[config.mk]
export PLATFORM = asap7
export DESIGN_NAME = fifo_flags_flat
export DESIGN_NICKNAME = d
export VERILOG_FILES = /design/src/rtl/fifo_flags_if.sv /design/src/rtl/fifo_flags.sv /design/src/flat_wrapper.sv
export SDC_FILE = /design/constraint.sdc
export NUM_CORES = 1
export LEC_CHECK = 0
export BUFFER_PORTS_ARGS = -buffer_cell BUFx4_ASAP7_75t_R
export CAP_MARGIN = 5
export CORE_MARGIN = 1
export CORE_UTILIZATION = 40
export CORNER = TC
export CTS_CLUSTER_DIAMETER = 10
export DETAILED_ROUTE_END_ITERATION = 16
export GPL_ROUTABILITY_DRIVEN = 0
export GPL_TIMING_DRIVEN = 0
export HOLD_SLACK_MARGIN = 12.0
export SLEW_MARGIN = 20
export SYNTH_ARGS = -nofsm -noshare
export SYNTH_HDL_FRONTEND = slang
export SYNTH_SLANG_ARGS = --single-unit
[constraint.sdc]
# times in ps, capacitances in fF
create_clock -name clk -period 625 [get_ports clk]
set_clock_uncertainty 20 [all_clocks]
set_input_delay 62.5 -clock clk [delete_from_list [all_inputs] [get_ports clk]]
set_output_delay 62.5 -clock clk [all_outputs]
set_load 1 [all_outputs]
[src/rtl/fifo_flags_if.sv]
// fifo_flags_if: push/pop data bus, thresholds and status flags between producer/consumer and the fifo
interface fifo_flags_if #(
  parameter int DATA_WIDTH = 8,
  parameter int ADDR_WIDTH = 3
);
  logic                  push;
  logic                  pop;
  logic [DATA_WIDTH-1:0] data_in;
  logic [ADDR_WIDTH:0]   umbral_af;
  logic [ADDR_WIDTH:0]   umbral_ae;
  logic [DATA_WIDTH-1:0] data_out;
  logic                  valid_out;
  logic                  full;
  logic                  almost_full;
  logic                  empty;
  logic                  almost_empty;
  logic                  error;
  logic [ADDR_WIDTH:0]   count;
  modport master (
    output push, pop, data_in, umbral_af, umbral_ae,
    input  data_out, valid_out, full, almost_full, empty, almost_empty, error, count
  );
  modport slave (
    input  push, pop, data_in, umbral_af, umbral_ae,
    output data_out, valid_out, full, almost_full, empty, almost_empty, error, count
  );
endinterface

[src/rtl/fifo_flags.sv]
// fifo_flags: synchronous fifo with occupancy-derived status flags and sticky overflow/underflow error
module fifo_flags #(
  parameter int DATA_WIDTH = 8,
  parameter int ADDR_WIDTH = 3
) (
  input logic         clk,
  input logic         reset,
  fifo_flags_if.slave f
);
  localparam logic [ADDR_WIDTH:0] depth = {1'b1, {ADDR_WIDTH{1'b0}}};
  logic [DATA_WIDTH-1:0] mem [2**ADDR_WIDTH];
  logic [ADDR_WIDTH-1:0] wr_ptr, rd_ptr;
  logic [ADDR_WIDTH:0]   cnt;
  logic                  we, re, bad;
  // flags depend only on registered count and the live thresholds
  assign f.full         = cnt == depth;
  assign f.empty        = cnt == '0;
  assign f.almost_full  = (f.umbral_af != '0) && (cnt >= f.umbral_af);
  assign f.almost_empty = cnt <= f.umbral_ae;
  assign f.count        = cnt;
  // a pop frees a slot on full, so push+pop on full is legal
  assign we  = f.push & (~f.full | f.pop);
  assign re  = f.pop & ~f.empty;
  assign bad = (f.push & f.full & ~f.pop) | (f.pop & f.empty);
  always_ff @(posedge clk)
    if (we && !reset) mem[wr_ptr] <= f.data_in;
  always_ff @(posedge clk)
    if (reset) begin
      wr_ptr      <= '0;
      rd_ptr      <= '0;
      cnt         <= '0;
      f.data_out  <= '0;
      f.valid_out <= 1'b0;
      f.error     <= 1'b0;
    end else begin
      if (we) wr_ptr <= wr_ptr + {{(ADDR_WIDTH-1){1'b0}}, 1'b1};
      if (re) begin
        rd_ptr     <= rd_ptr + {{(ADDR_WIDTH-1){1'b0}}, 1'b1};
        f.data_out <= mem[rd_ptr];
      end
      f.valid_out <= re;
      cnt         <= cnt + {{ADDR_WIDTH{1'b0}}, we} - {{ADDR_WIDTH{1'b0}}, re};
      if (bad) f.error <= 1'b1;
    end
endmodule

[src/flat_wrapper.sv]
// flat-port wrapper written by rule: the top's interface ports become plain ports
module fifo_flags_flat 
#(
  parameter int DATA_WIDTH = 8,
  parameter int ADDR_WIDTH = 3
)
  (clk, reset, f_push, f_pop, f_data_in, f_umbral_af, f_umbral_ae, f_data_out, f_valid_out, f_full, f_almost_full, f_empty, f_almost_empty, f_error, f_count);
  fifo_flags_if #(.DATA_WIDTH(DATA_WIDTH), .ADDR_WIDTH(ADDR_WIDTH)) f_i ();
  input logic clk;
  input logic reset;
  input wire logic [$bits(f_i.push)-1:0] f_push;
  input wire logic [$bits(f_i.pop)-1:0] f_pop;
  input wire logic [$bits(f_i.data_in)-1:0] f_data_in;
  input wire logic [$bits(f_i.umbral_af)-1:0] f_umbral_af;
  input wire logic [$bits(f_i.umbral_ae)-1:0] f_umbral_ae;
  output wire logic [$bits(f_i.data_out)-1:0] f_data_out;
  output wire logic [$bits(f_i.valid_out)-1:0] f_valid_out;
  output wire logic [$bits(f_i.full)-1:0] f_full;
  output wire logic [$bits(f_i.almost_full)-1:0] f_almost_full;
  output wire logic [$bits(f_i.empty)-1:0] f_empty;
  output wire logic [$bits(f_i.almost_empty)-1:0] f_almost_empty;
  output wire logic [$bits(f_i.error)-1:0] f_error;
  output wire logic [$bits(f_i.count)-1:0] f_count;
  assign f_i.push = f_push;
  assign f_i.pop = f_pop;
  assign f_i.data_in = f_data_in;
  assign f_i.umbral_af = f_umbral_af;
  assign f_i.umbral_ae = f_umbral_ae;
  assign f_data_out = f_i.data_out;
  assign f_valid_out = f_i.valid_out;
  assign f_full = f_i.full;
  assign f_almost_full = f_i.almost_full;
  assign f_empty = f_i.empty;
  assign f_almost_empty = f_i.almost_empty;
  assign f_error = f_i.error;
  assign f_count = f_i.count;
  fifo_flags #(.DATA_WIDTH(DATA_WIDTH), .ADDR_WIDTH(ADDR_WIDTH)) u_core (.clk(clk), .reset(reset), .f(f_i));
endmodule
[asap7_excerpts/config.mk]
# Excerpt of asap7/config.mk
# A value set with ?= is a default, which the design's own settings replace.
export DONT_USE_CELLS          = *x1p*_ASAP7* *xp*_ASAP7*
export DONT_USE_CELLS          += SDF* ICG*
export MIN_ROUTING_LAYER       ?= M2
export MIN_CLK_ROUTING_LAYER   ?= M4
export MAX_ROUTING_LAYER       ?= M7
[asap7_excerpts/tech.lef]
# Excerpt of asap7/lef/asap7_tech_1x_201209.lef
LAYER M2
  TYPE ROUTING ;
  DIRECTION HORIZONTAL ;
  WIDTH 0.018 ;
  PITCH 0.045 0.036 ;
END M2
LAYER M3
  TYPE ROUTING ;
  DIRECTION VERTICAL ;
  PITCH 0.036 ;
  WIDTH 0.018 ;
END M3
LAYER M4
  TYPE ROUTING ;
  DIRECTION HORIZONTAL ;
  PITCH 0.048 ;
  WIDTH 0.024 ;
END M4
LAYER M5
  TYPE ROUTING ;
  DIRECTION VERTICAL ;
  PITCH 0.048 ;
  WIDTH 0.024 ;
END M5
LAYER M6
  TYPE ROUTING ;
  DIRECTION HORIZONTAL ;
  PITCH 0.064 ;
  WIDTH 0.032 ;
END M6
LAYER M7
  TYPE ROUTING ;
  DIRECTION VERTICAL ;
  PITCH 0.064 ;
  WIDTH 0.032 ;
  TYPE ROUTING ;
  DIRECTION VERTICAL ;
END M7
# Excerpt of asap7/lef/asap7sc7p5t_28_R_1x_220121a.lef
SITE asap7sc7p5t
  CLASS CORE ;
  SIZE 0.054 BY 0.270 ;
END asap7sc7p5t
[asap7_excerpts/setRC.tcl]
# Excerpt of asap7/setRC.tcl
# Resistance in kohm and capacitance in fF, per um of wire. Final timing uses extracted values instead.
set_layer_rc -layer M2 -resistance 4.62311E-02 -capacitance 1.84542E-01
set_layer_rc -layer M3 -resistance 3.63251E-02 -capacitance 1.53955E-01
set_layer_rc -layer M4 -resistance 2.03083E-02 -capacitance 1.89434E-01
set_layer_rc -layer M5 -resistance 1.93005E-02 -capacitance 1.71593E-01
set_layer_rc -layer M6 -resistance 1.18619E-02 -capacitance 1.76146E-01
set_layer_rc -layer M7 -resistance 1.25311E-02 -capacitance 1.47030E-01
set_wire_rc -signal -resistance 3.23151E-02 -capacitance 1.73323E-01
set_wire_rc -clock -resistance 5.13971E-02 -capacitance 1.44549E-01
[asap7_excerpts/cells.lib]
/* An excerpt, not the whole library; the values are those that the flow read. Cells: for some kinds
   of gate, the type with the most total area after synthesis of run 1. It also covers part of the
   worst setup path after synthesis of run 1. Delay tables are given for some arcs of that path, cut
   to the rows and columns near its slews and loads. Where several tables fit an arc's edges, the
   slowest sets its delay; tables that set no delay on this path are left out. Further tables are
   examples, with their first few index points only. Units and nominal conditions, the same in each
   file, are given once. Other cells, attributes and tables are omitted. */
/* asap7/lib/NLDM/asap7sc7p5t_AO_RVT_TT_nldm_211120.lib.gz */
library (asap7sc7p5t_AO_RVT_TT_nldm_211120) {
  delay_model : table_lookup;
  capacitive_load_unit (1,ff);
  leakage_power_unit : "1pW";
  time_unit : "1ps";
  voltage_unit : "1V";
  input_threshold_pct_fall : 50;
  input_threshold_pct_rise : 50;
  nom_temperature : 25;
  nom_voltage : 0.7;
  output_threshold_pct_fall : 50;
  output_threshold_pct_rise : 50;
  slew_lower_threshold_pct_fall : 10;
  slew_lower_threshold_pct_rise : 10;
  slew_upper_threshold_pct_fall : 90;
  slew_upper_threshold_pct_rise : 90;
  operating_conditions (PVT_0P7V_25C) {
    process : 1;
    temperature : 25;
    voltage : 0.7;
  }
  cell (AO21x1_ASAP7_75t_R) {
    area : 0.08748;
    leakage_power () {
      value : 121.333;
    }
    pin (Y) {
      direction : output;
      function : "(A1 * A2) + (B)";
    }
    pin (A1) {
      direction : input;
      capacitance : 0.556025;
      rise_capacitance : 0.556025;
      fall_capacitance : 0.547479;
    }
    pin (A2) {
      direction : input;
      capacitance : 0.57002;
      rise_capacitance : 0.57002;
      fall_capacitance : 0.56961;
    }
    pin (B) {
      direction : input;
      capacitance : 0.570737;
      rise_capacitance : 0.56451;
      fall_capacitance : 0.570737;
    }
  }
}
/* asap7/lib/NLDM/asap7sc7p5t_INVBUF_RVT_TT_nldm_220122.lib.gz */
library (asap7sc7p5t_INVBUF_RVT_TT_nldm_211120) {
  lu_table_template (delay_template_7x7_x1) {
    variable_1 : input_net_transition;
    variable_2 : total_output_net_capacitance;
  }
  cell (BUFx6f_ASAP7_75t_R) {
    area : 0.1458;
    pin (Y) {
      direction : output;
      function : "A";
      timing () {
        related_pin : "A";
        timing_sense : positive_unate;
        timing_type : combinational;
        cell_rise (delay_template_7x7_x1) {
          index_1 ("20, 40, 80");
          index_2 ("5.76, 11.52, 23.04");
          values ( \
            "22.1322, 26.3731, 34.3126", \
            "27.1907, 31.4782, 39.4574", \
            "34.1041, 38.4662, 46.4557" \
          );
        }
      }
    }
    pin (A) {
      direction : input;
      capacitance : 1.20287;
      rise_capacitance : 1.20169;
      fall_capacitance : 1.20287;
    }
  }
}
/* asap7/lib/NLDM/asap7sc7p5t_SEQ_RVT_TT_nldm_220123.lib */
library (asap7sc7p5t_SEQ_RVT_TT_nldm_220123) {
  lu_table_template (delay_template_7x7) {
    variable_1 : input_net_transition;
    variable_2 : total_output_net_capacitance;
  }
  power_lut_template (passive_power_template_7x1) {
    variable_1 : input_transition_time;
  }
  cell (DFFHQNx1_ASAP7_75t_R) {
    area : 0.2916;
    leakage_power () {
      value : 229.737;
    }
    pin (QN) {
      direction : output;
      function : "IQN";
      timing () {
        related_pin : "CLK";
        timing_sense : non_unate;
        timing_type : rising_edge;
        cell_rise (delay_template_7x7) {
          index_1 ("5, 10");
          index_2 ("0.72, 1.44, 2.88");
          values ( \
            "46.8856, 51.7585, 59.6949", \
            "48.6113, 53.4897, 61.4278" \
          );
        }
      }
    }
    pin (CLK) {
      direction : input;
      capacitance : 0.474736;
      rise_capacitance : 0.474467;
      fall_capacitance : 0.474736;
      internal_power () {
        when : "(!D * !QN)";
        fall_power (passive_power_template_7x1) {
          index_1 ("5, 10");
          values ( \
            "0.573837, 0.570405" \
          );
        }
      }
    }
    pin (D) {
      direction : input;
      capacitance : 0.558822;
      rise_capacitance : 0.558822;
      fall_capacitance : 0.555706;
    }
    ff (IQN,IQNN) {
      clocked_on : "CLK";
      next_state : "!D";
    }
  }
}
/* asap7/lib/NLDM/asap7sc7p5t_SIMPLE_RVT_TT_nldm_211120.lib.gz */
library (asap7sc7p5t_SIMPLE_RVT_TT_nldm_211120) {
  lu_table_template (delay_template_7x7_x1) {
    variable_1 : input_net_transition;
    variable_2 : total_output_net_capacitance;
  }
  cell (AND4x2_ASAP7_75t_R) {
    area : 0.11664;
    pin (Y) {
      direction : output;
      function : "(A * B * C * D)";
      timing () {
        related_pin : "D";
        timing_sense : positive_unate;
        timing_type : combinational;
        cell_rise (delay_template_7x7_x1) {
          index_1 ("10, 20");
          index_2 ("1.44, 2.88");
          values ( \
            "36.7973, 41.5265", \
            "38.3768, 43.1163" \
          );
        }
      }
    }
    pin (A) {
      direction : input;
      capacitance : 0.594102;
      rise_capacitance : 0.593134;
      fall_capacitance : 0.594102;
    }
    pin (B) {
      direction : input;
      capacitance : 0.551155;
      rise_capacitance : 0.551155;
      fall_capacitance : 0.540222;
    }
    pin (C) {
      direction : input;
      capacitance : 0.548683;
      rise_capacitance : 0.548683;
      fall_capacitance : 0.536434;
    }
    pin (D) {
      direction : input;
      capacitance : 0.565816;
      rise_capacitance : 0.565816;
      fall_capacitance : 0.553128;
    }
  }
  cell (FAx1_ASAP7_75t_R) {
    area : 0.20412;
    pin (CON) {
      direction : output;
      function : "(!A * !B) + (!A * !CI) + (!B * !CI)";
      timing () {
        related_pin : "B";
        timing_sense : negative_unate;
        timing_type : combinational;
        when : "(!A * CI)";
        cell_rise (delay_template_7x7_x1) {
          index_1 ("20, 40");
          index_2 ("0.72, 1.44");
          values ( \
            "25.1712, 31.0582", \
            "31.3969, 37.3889" \
          );
        }
      }
    }
    pin (SN) {
      direction : output;
      function : "(A * B * !CI) + (A * !B * CI) + (!A * B * CI) + (!A * !B * !CI)";
    }
    pin (A) {
      direction : input;
      capacitance : 1.82696;
      rise_capacitance : 1.82329;
      fall_capacitance : 1.82696;
    }
    pin (B) {
      direction : input;
      capacitance : 1.99671;
      rise_capacitance : 1.99586;
      fall_capacitance : 1.99671;
    }
    pin (CI) {
      direction : input;
      capacitance : 1.49446;
      rise_capacitance : 1.4923;
      fall_capacitance : 1.49446;
    }
  }
  cell (NAND2x1_ASAP7_75t_R) {
    area : 0.08748;
    leakage_power () {
      value : 91.2355;
    }
    pin (Y) {
      direction : output;
      function : "(!A) + (!B)";
    }
    pin (A) {
      direction : input;
      capacitance : 0.990183;
      rise_capacitance : 0.990183;
      fall_capacitance : 0.953971;
    }
    pin (B) {
      direction : input;
      capacitance : 0.990331;
      rise_capacitance : 0.988843;
      fall_capacitance : 0.990331;
    }
  }
  cell (NOR2x1_ASAP7_75t_R) {
    area : 0.08748;
    leakage_power () {
      value : 82.0628;
    }
    pin (Y) {
      direction : output;
      function : "(!A * !B)";
      timing () {
        related_pin : "B";
        timing_sense : negative_unate;
        timing_type : combinational;
        cell_fall (delay_template_7x7_x1) {
          index_1 ("20, 40");
          index_2 ("0.72, 1.44, 2.88");
          values ( \
            "11.6821, 14.8341, 19.867", \
            "15.2783, 19.5744, 26.2043" \
          );
        }
      }
    }
    pin (A) {
      direction : input;
      capacitance : 1.00136;
      rise_capacitance : 0.963743;
      fall_capacitance : 1.00136;
    }
    pin (B) {
      direction : input;
      capacitance : 1.01718;
      rise_capacitance : 1.01718;
      fall_capacitance : 1.01471;
    }
  }
  cell (OR2x6_ASAP7_75t_R) {
    area : 0.17496;
    pin (Y) {
      direction : output;
      function : "(A) + (B)";
      timing () {
        related_pin : "B";
        timing_sense : positive_unate;
        timing_type : combinational;
        cell_rise (delay_template_7x7_x1) {
          index_1 ("10, 20, 40");
          index_2 ("2.88, 5.76");
          values ( \
            "21.6324, 24.3249", \
            "25.2383, 27.9131", \
            "31.6177, 34.4032" \
          );
        }
      }
    }
    pin (A) {
      direction : input;
      capacitance : 1.01676;
      rise_capacitance : 1.01676;
      fall_capacitance : 1.01614;
    }
    pin (B) {
      direction : input;
      capacitance : 1.00292;
      rise_capacitance : 0.98079;
      fall_capacitance : 1.00292;
    }
  }
  cell (XNOR2x2_ASAP7_75t_R) {
    area : 0.16038;
    pin (Y) {
      direction : output;
      function : "(A * B) + (!A * !B)";
      timing () {
        related_pin : "B";
        timing_sense : negative_unate;
        timing_type : combinational;
        when : "!A";
        cell_rise (delay_template_7x7_x1) {
          index_1 ("10, 20, 40");
          index_2 ("1.44, 2.88, 5.76");
          values ( \
            "29.7374, 33.0178, 39.0257", \
            "32.7222, 36.0274, 42.0367", \
            "37.669, 40.9712, 46.978" \
          );
        }
      }
    }
    pin (A) {
      direction : input;
      capacitance : 0.972655;
      rise_capacitance : 0.968393;
      fall_capacitance : 0.972655;
    }
    pin (B) {
      direction : input;
      capacitance : 0.940348;
      rise_capacitance : 0.940348;
      fall_capacitance : 0.83577;
    }
  }
}
# Use of the excerpt's cells after synthesis of run 1
# cell n total_area_um2
set synth_cells_by_type {}
lappend synth_cells_by_type {DFFHQNx1 84 24.494}
lappend synth_cells_by_type {NOR2x1 60 5.249}
lappend synth_cells_by_type {AO21x1 50 4.374}
lappend synth_cells_by_type {NAND2x1 49 4.287}
lappend synth_cells_by_type {BUFx6f 7 1.021}
lappend synth_cells_by_type {XNOR2x2 3 0.481}
lappend synth_cells_by_type {FAx1 1 0.204}
lappend synth_cells_by_type {OR2x6 1 0.175}
lappend synth_cells_by_type {AND4x2 1 0.117}
lappend synth_cells_by_type {{other types (29)} 206 19.362}
lappend synth_cells_by_type {total 462 59.763}

# Slew, load and delay along the worst setup path after synthesis of run 1
# OpenSTA, ideal clock, no wires.
dict set report synth_launch {
  kind {flip-flop to flip-flop}
  launch_clk_at_ps 0.0
}
# cell pins edges input_transition_ps load_cap_fF arc_delay_ps
set synth_path_arcs {}
lappend synth_path_arcs {DFFHQNx1 {CLK to QN} {rise to rise} 0.0 1.20 48.4}
lappend synth_path_arcs {BUFx6f {A to Y} {rise to rise} 22.5 6.43 23.3}
lappend synth_path_arcs {AND4x2 {D to Y} {rise to rise} 14.0 0.63 34.8}
lappend synth_path_arcs {BUFx3 {A to Y} {rise to rise} 13.4 3.92 22.1}
lappend synth_path_arcs {OR2x6 {B to Y} {rise to rise} 15.8 4.10 24.9}
lappend synth_path_arcs {BUFx2 {A to Y} {rise to rise} 12.2 5.18 27.8}
lappend synth_path_arcs {NOR2x1 {B to Y} {rise to fall} 26.5 2.00 18.5}
lappend synth_path_arcs {FAx1 {B to CON} {fall to rise} 23.6 0.94 28.1}
lappend synth_path_arcs {XNOR2x2 {B to Y} {rise to fall} 41.1 0.84 40.8}
lappend synth_path_arcs {XNOR2x2 {B to Y} {fall to rise} 10.0 0.53 27.7}
lappend synth_path_arcs {AND2x2 {B to Y} {rise to rise} 9.4 0.56 18.6}
dict set report synth_path_end {
  arrival_time_ps 315.0
  required_time_ps 587.6
  setup_slack_ps 272.6
}

==> impl_metrics.toml, run 1 <==
[die]
initial_core_util_pct = 41.40
num_rows = 44
io_pins = 38
core_area_um2 = 144.3
chipWidth_um = 14.22
die_h_um = 14.22
dieArea_um2 = 202.3

[yosys]
ys_seq_area_share_pct = 40.99
ys_warn_count = 1
synth_top_area_share_pct = 40.99
avgSynthCellArea_um2 = 0.1294
synth-seq-cells = 84
ys_top_cells_by_area = "DFFHQNx1, NOR2x1, AO21x1"
synth_top_area_cell = "DFFHQNx1"
syn-num-nets = 483
ys_types = 38
synth_cells = 462
synth_area_um2 = 59.76

[place]
dpl_cell_area_um2 = 66.11
hpwl_um = 886.6
numPortBuffers = 37

[drt]
antenna_left = 0
avgViaCountPerCell = 6.624
routed_wl_um = 1231
wire_per_inst_um = 2.015
drt_iter0_markers = 57
num_vias = 4047
route.detailed.drc = 0
drt_first_pass_iters = 3

[clock_network]
clock-root-buffer = "BUFx4"
postCtsSetupRepairBufs = 0
ctsHoldBuffers = 6
clkLatencyLatePin_ps = 66
clk_pin_slew_ps = 26
cts_tree = "built"
cts_buffers = 9
htreeDepth = 3
clock_path_buffers = 2
clock-sinks = 84
cts_resized = 0

[sta]
fin_crit_ps = 372.4
final-hold-violation-count = 0
relSlewSlack_pct = 72.20
fin_setup_tns_ps = 0
drv_slew = 0
min_period_over_period_pct = 59.59
rsz0062_at_grt = "no"
setup_viol = 0
fmax_ghz = 2.685
tightest_slew_ps = 88.96

[grt]
grt_pass1_vias = 3659
grt_first_pass_wirelength_um = 1901
grt_max_degree = 14
grt-ovfl-total = 0
grt.total_usage_pct = 7.828

[flow_run]
cap_violations = 0

[final_layout]
drive_gt1_share_pct = 32.89
regArea_um2 = 24.49
fill_cells = 773
multiInputGateArea_um2 = 28.87
n_antenna_cell = 0
area_growth_pct = 14.71
nets = 539
stdcell_area_um2 = 68.56

[worst_setup_path]
cp_slowest_stage_delay_ps = 73
worstPathCellList = "AND2x2, MAJx2, MAJx3, OAI21x1, OA211x2, BUFx4"
start_kind = "register"
required_ps = 543
path_class = "reg2out"
crit_path_max_fanout = 6
critPathCaptureType = "output pin"
arrival_ps = 290
cp_slowest_cell = "DFFHQNx1"

[power_and_ir_drop]
p_leak_nw = 63.79
power_density_nw_per_um2 = 9482
ir_drop_uv = 1901

[worst_hold_path]
min_path_type = "in2reg"

[outcome]
outcome = "finished, final reports clean"
==> final timing paths <==
path / startpoint / endpoint / slack [ps] / cells after the start
worst max-delay path: u_core.f.count[0]$_SDFF_PP0_ / f_almost_full / 253 / 6
worst min-delay path: f_data_in[0] / u_core.mem[4][0]$_DFFE_PP_ / 17 / 2
worst max register to register: u_core.f.count[0]$_SDFF_PP0_ / u_core.f.count[2]$_SDFF_PP0_ / 258 / 9
worst min register to register: u_core.mem[7][5]$_DFFE_PP_ / u_core.mem[7][5]$_DFFE_PP_ / 45 / 2
==> logic make-up after synthesis <==
| group | synth area share, % |
|---|---|
| adders and majority gates | 1.488 |
| buffers and inverters | 10.71 |
| DFF | 40.99 |
| AOI/OAI and AO/OA | 19.61 |
| xor gates and xnor gates | 1.903 |
| and+or+nand+nor | 25.30 |
==> report_power, final <==
group / switching (mW) / internal [mW]
combinational: 0.112 / 0.151
sequential: 0.0378 / 0.244
clock: 0.0540 / 0.0517
==> layout make-up <==
type	instances	share of cell area, %
inverters	57	3.658
multi-input cells	291	42.11
flip-flops and latches	84	35.73
clock inverters	2	0.2127
clock buffers	14	2.510
plain buffers	30	5.678
repair buffers	45	6.359
well taps	88	3.743
==> registers in the layout (all words and copies together) (netlist names) <==
signal,cells
u_core.mem,64
u_core.rd_ptr,3
u_core.wr_ptr,3
u_core.f.valid_out,1
u_core.f.count,4
u_core.f.error,1
u_core.f.data_out,8
==> cell usage after synthesis (all sizes together) <==
library cell  number
AND2              10
AND3               9
AND4               4
AO21              51
AO221              1
AO32               8
AOI21              2
BUF               30
DFFHQN            84
FA                 1
INV               57
MAJ                5
NAND2             50
NAND3              2
NOR2              61
NOR3               1
OA21              17
OA211             33
OAI21              3
OR2                2
OR3               21
OR4                3
XNOR2              4
XOR2               3
==> through the flow <==
stage	hold WS (ps)	power [mW]	cells	worst slack, ps	utilization [%]
finish	16.68	0.6500	611	252.6	47.49
global route	12.16	0.6740	611	240.1	47.49
CTS	13.21	0.6525	609	250.7	47.39
detailed placement	45.36	0.5507	587	257.0	45.80
global placement	45.48	0.5494	587	256.7	45.80
floorplan	43.73	0.4977	462	272.6	-
==> placed cells by master, fill, tap and decap left out, drive strengths merged, types with 2 or more instances in the layout <==
cell type	n
XNOR2	4
OAI21	3
AO21	51
INV	59
MAJ	5
AND3	9
XOR2	3
AOI21	2
OR2	2
AND4	4
NAND3	2
OR4	3
NOR2	61
BUF	89
OA211	33
AND2	10
NAND2	50
DFFHQN	84
OR3	21
AO32	8
OA21	17
==> worst max-delay path, delay by kind of cell (launching register included) <==
family | cells | cell delay (ps)
DFF | 1 | 73
adders and majority gates | 2 | 60
AOI/OAI and AO/OA | 2 | 35
and+or+nand+nor | 1 | 34
buffers and inverters | 1 | 23
==> layer usage <==
layer | routed length [um] | GRT usage (%)
M2 | 553 | 19.57
M3 | 543 | 14.30
M4 | 102 | 1.664
M5 | 30 | 2.740
M6 | 0 | 0
M7 | 0 | 0
(Power assumes the default switching activity.)
==> run 2, diff against run 1 <==
ABC_AREA = 1   (was default)
clock period = 360 ps   (was 625 ps; I/O delays follow)
==> impl_metrics.toml, run 2 <==
[outcome]
outcome = "finished, final reports clean"

[power_and_ir_drop]
p_leak_nw = 67.87
p_sw_uw = 420.8
power_frac_comb_pct = 42.8
p_int_uw = 784.5
p_sw_share_pct = 34.91
power_frac_clock_pct = 16.0
power_density_nw_per_um2 = 15760
seqPwrFrac_pct = 41.2
ir_drop_uv = 3452

[yosys]
ys_seq_area_share_pct = 36.88
syn-num-nets = 532
synth_top_cells_by_count = "DFFHQNx1, OA21x2, AO21x1, NOR2x1, NAND2x1"
ys_warn_count = 1
ys_top_cells_by_area = "DFFHQNx1, OA21x2, NAND2x2"
synth-seq-cells = 84
ys_async_sr_fraction_pct = 0
synth_top_area_share_pct = 36.88
synth_most_common_cell = "DFFHQNx1"
ys_types = 26
synth_top_area_cell = "DFFHQNx1"
synth_cells = 511
synth_area_um2 = 66.41
avgSynthCellArea_um2 = 0.1300
synth_ff_type = "DFFHQNx1"

[clock_network]
clock-root-buffer = "BUFx4"
htreeDepth = 3
clkLatencyLatePin_ps = 66
cts_tree = "built"
postCtsSetupRepairBufs = 0
clock_path_buffers = 2
cts_buffers = 9
clk_pin_slew_ps = 27
clock-sinks = 84

[worst_hold_path]
min_to = "u_core.mem[7][0]$_DFFE_PP_"
min_path_type = "in2reg"
min_path_cells = 4
min-delay-start = "f_data_in[0]"

[final_layout]
final_util_pct = 46.89
mostFrequentLayoutCell = "DFFHQNx1"
drive_gt1_share_pct = 38.23
final_cell_count_no_fill = 680
nets = 602
top_register = "u_core.mem"
layout_common_cells = "DFFHQNx1, OA21x2, AO21x1"
largest_reg_flops = 64
n_antenna_cell = 0
area_growth_pct = 15.15

[die]
io_pins = 38
core_area_um2 = 163.1
chipWidth_um = 14.89
dieArea_um2 = 221.6
initial_core_util_pct = 40.72
die_h_um = 14.89
num_rows = 47

[sta]
fin_crit_ps = 335.9
drv_slew = 0
setup_slack_ps = 24.13
min_period_over_period_pct = 93.30
fmax_ghz = 2.977
relSlewSlack_pct = 64.47
rsz0062_at_grt = "no"
tightest_slew_ps = 113.7
setup_viol = 0
final-hold-violation-count = 0
fin_setup_tns_ps = 0

[worst_setup_path]
critPathCaptureType = "register"
regToRegStartpoint = "u_core.f.count[1]$_SDFF_PP0_"
cp_slowest_cell = "DFFHQNx1"
startpoint = "u_core.f.count[1]$_SDFF_PP0_"
reg2reg_to = "u_core.mem[7][5]$_DFFE_PP_"
crit_path_max_fanout = 10
required_ps = 395
path_class = "reg2reg"
cp_slowest_stage_delay_ps = 80
arrival_ps = 371
worstPathCellList = "NAND2x2, NOR2x2, AOI21x1, INVx2, NOR2x2, NAND2x2, BUFx6f, NAND2x1, OA21x2"
start_kind = "register"
worstRegToRegCells = 9
reg2reg_slack_ps = 24

[grt]
grt_max_degree = 15
grt-ovfl-total = 0
grt.total_usage_pct = 8.344
grt_pass1_vias = 4320
grt_first_pass_wirelength_um = 2295

[drt]
num_vias = 4583
antenna_left = 0
avgViaCountPerCell = 6.740
routed_wl_um = 1463
wire_per_inst_um = 2.151
drt_iter0_markers = 70
route.detailed.drc = 0
drt_first_pass_iters = 3

[place]
hpwl_um = 1091
place_ws_ps = 28.67
dp_cells = 641
numPortBuffers = 36

[flow_run]
cap_violations = 0
run 2: changes by cell type after synthesis, sizes merged, moves of 17 or more:
cell,before,now
OR4,3,33
INV,57,40
OA211,33,2
AOI21,2,26
OA21,17,62
NAND2,50,81
run 2: cells by family (layout without fill, tap and decap cells):
kind of cell	count (synthesis)	after routing	share of synthesized area [%]
AO/OA/AOI/OAI	169	169	25.99
buffers and inverters	70	145	7.530
XOR/XNOR	3	3	0.7245
adder cells (fa/ha/maj)	1	1	0.3074
flip-flops	84	84	36.88
AND/OR/NAND/NOR	184	184	28.56
run 2: power groups by stage:
stage	logic, mW	registers, mW	clock network [mW]
after global placement	0.509	0.509	0
after CTS	0.517	0.496	0.195
after floorplan	0.431	0.497	0
after global routing	0.541	0.502	0.204
final	0.516	0.497	0.193
after detailed placement	0.511	0.510	0
run 2: repair_timing:
item	4_1_cts	5_1_grt
resized for setup	0	0
hold buffers	22	1
endpoints found under the hold margin	45	1
run 2: layout make-up:
class / count / area (um^2)
Buffer: 30 / 3.164
Clock buffer: 12 / 1.633
Clock inverter: 4 / 0.3353
Fill cell: 850 / 86.62
Inverter: 40 / 1.837
Multi-Input combinational cell: 357 / 36.92
Sequential cell: 84 / 24.49
Tap cell: 94 / 2.741
Timing Repair Buffer: 59 / 5.351
run 2: layer usage:
metal | vias up | GRT usage [%] | part of all wire, % | wire length [um]
M1 | 1863 | - | - | -
M2 | 2543 | 20.05 | 44 | 650
M3 | 155 | 16.11 | 48 | 700
M4 | 22 | 2.503 | 5.9 | 86
M5 | 0 | 1.945 | 1.7 | 25
M6 | 0 | 0 | 0 | 0
M7 | - | 0 | 0 | 0
run 2: per-stage QoR:
step	hold WS, ps	cell area, um^2	total power [mW]
2_1_floorplan	26.84	66.41	0.9282
3_3_place_gp	44.65	72.83	1.017
3_5_place_dp	44.72	72.83	1.021
4_1_cts	14.75	76.40	1.209
5_1_grt	12.72	76.47	1.246
6_report	16.71	76.47	1.205
run 2: worst max-delay path by stage:
stage	slack, ps	to	cells past startpoint
global route	13	u_core.mem[2][6]$_DFFE_PP_	9
global placement	30	u_core.mem[5][7]$_DFFE_PP_	8
finish	24	u_core.mem[7][5]$_DFFE_PP_	9
floorplan	52	u_core.mem[1][5]$_DFFE_PP_	8
CTS	26	u_core.mem[7][5]$_DFFE_PP_	9
detailed placement	29	u_core.mem[5][7]$_DFFE_PP_	8
run 2: critical path, delay by kind of cell, from the launching register on:
kind,cells,cell delay [ps]
buffers and inverters,2,49
AND/OR/NAND/NOR,5,105
flip-flops,1,80
AO/OA/AOI/OAI,2,63
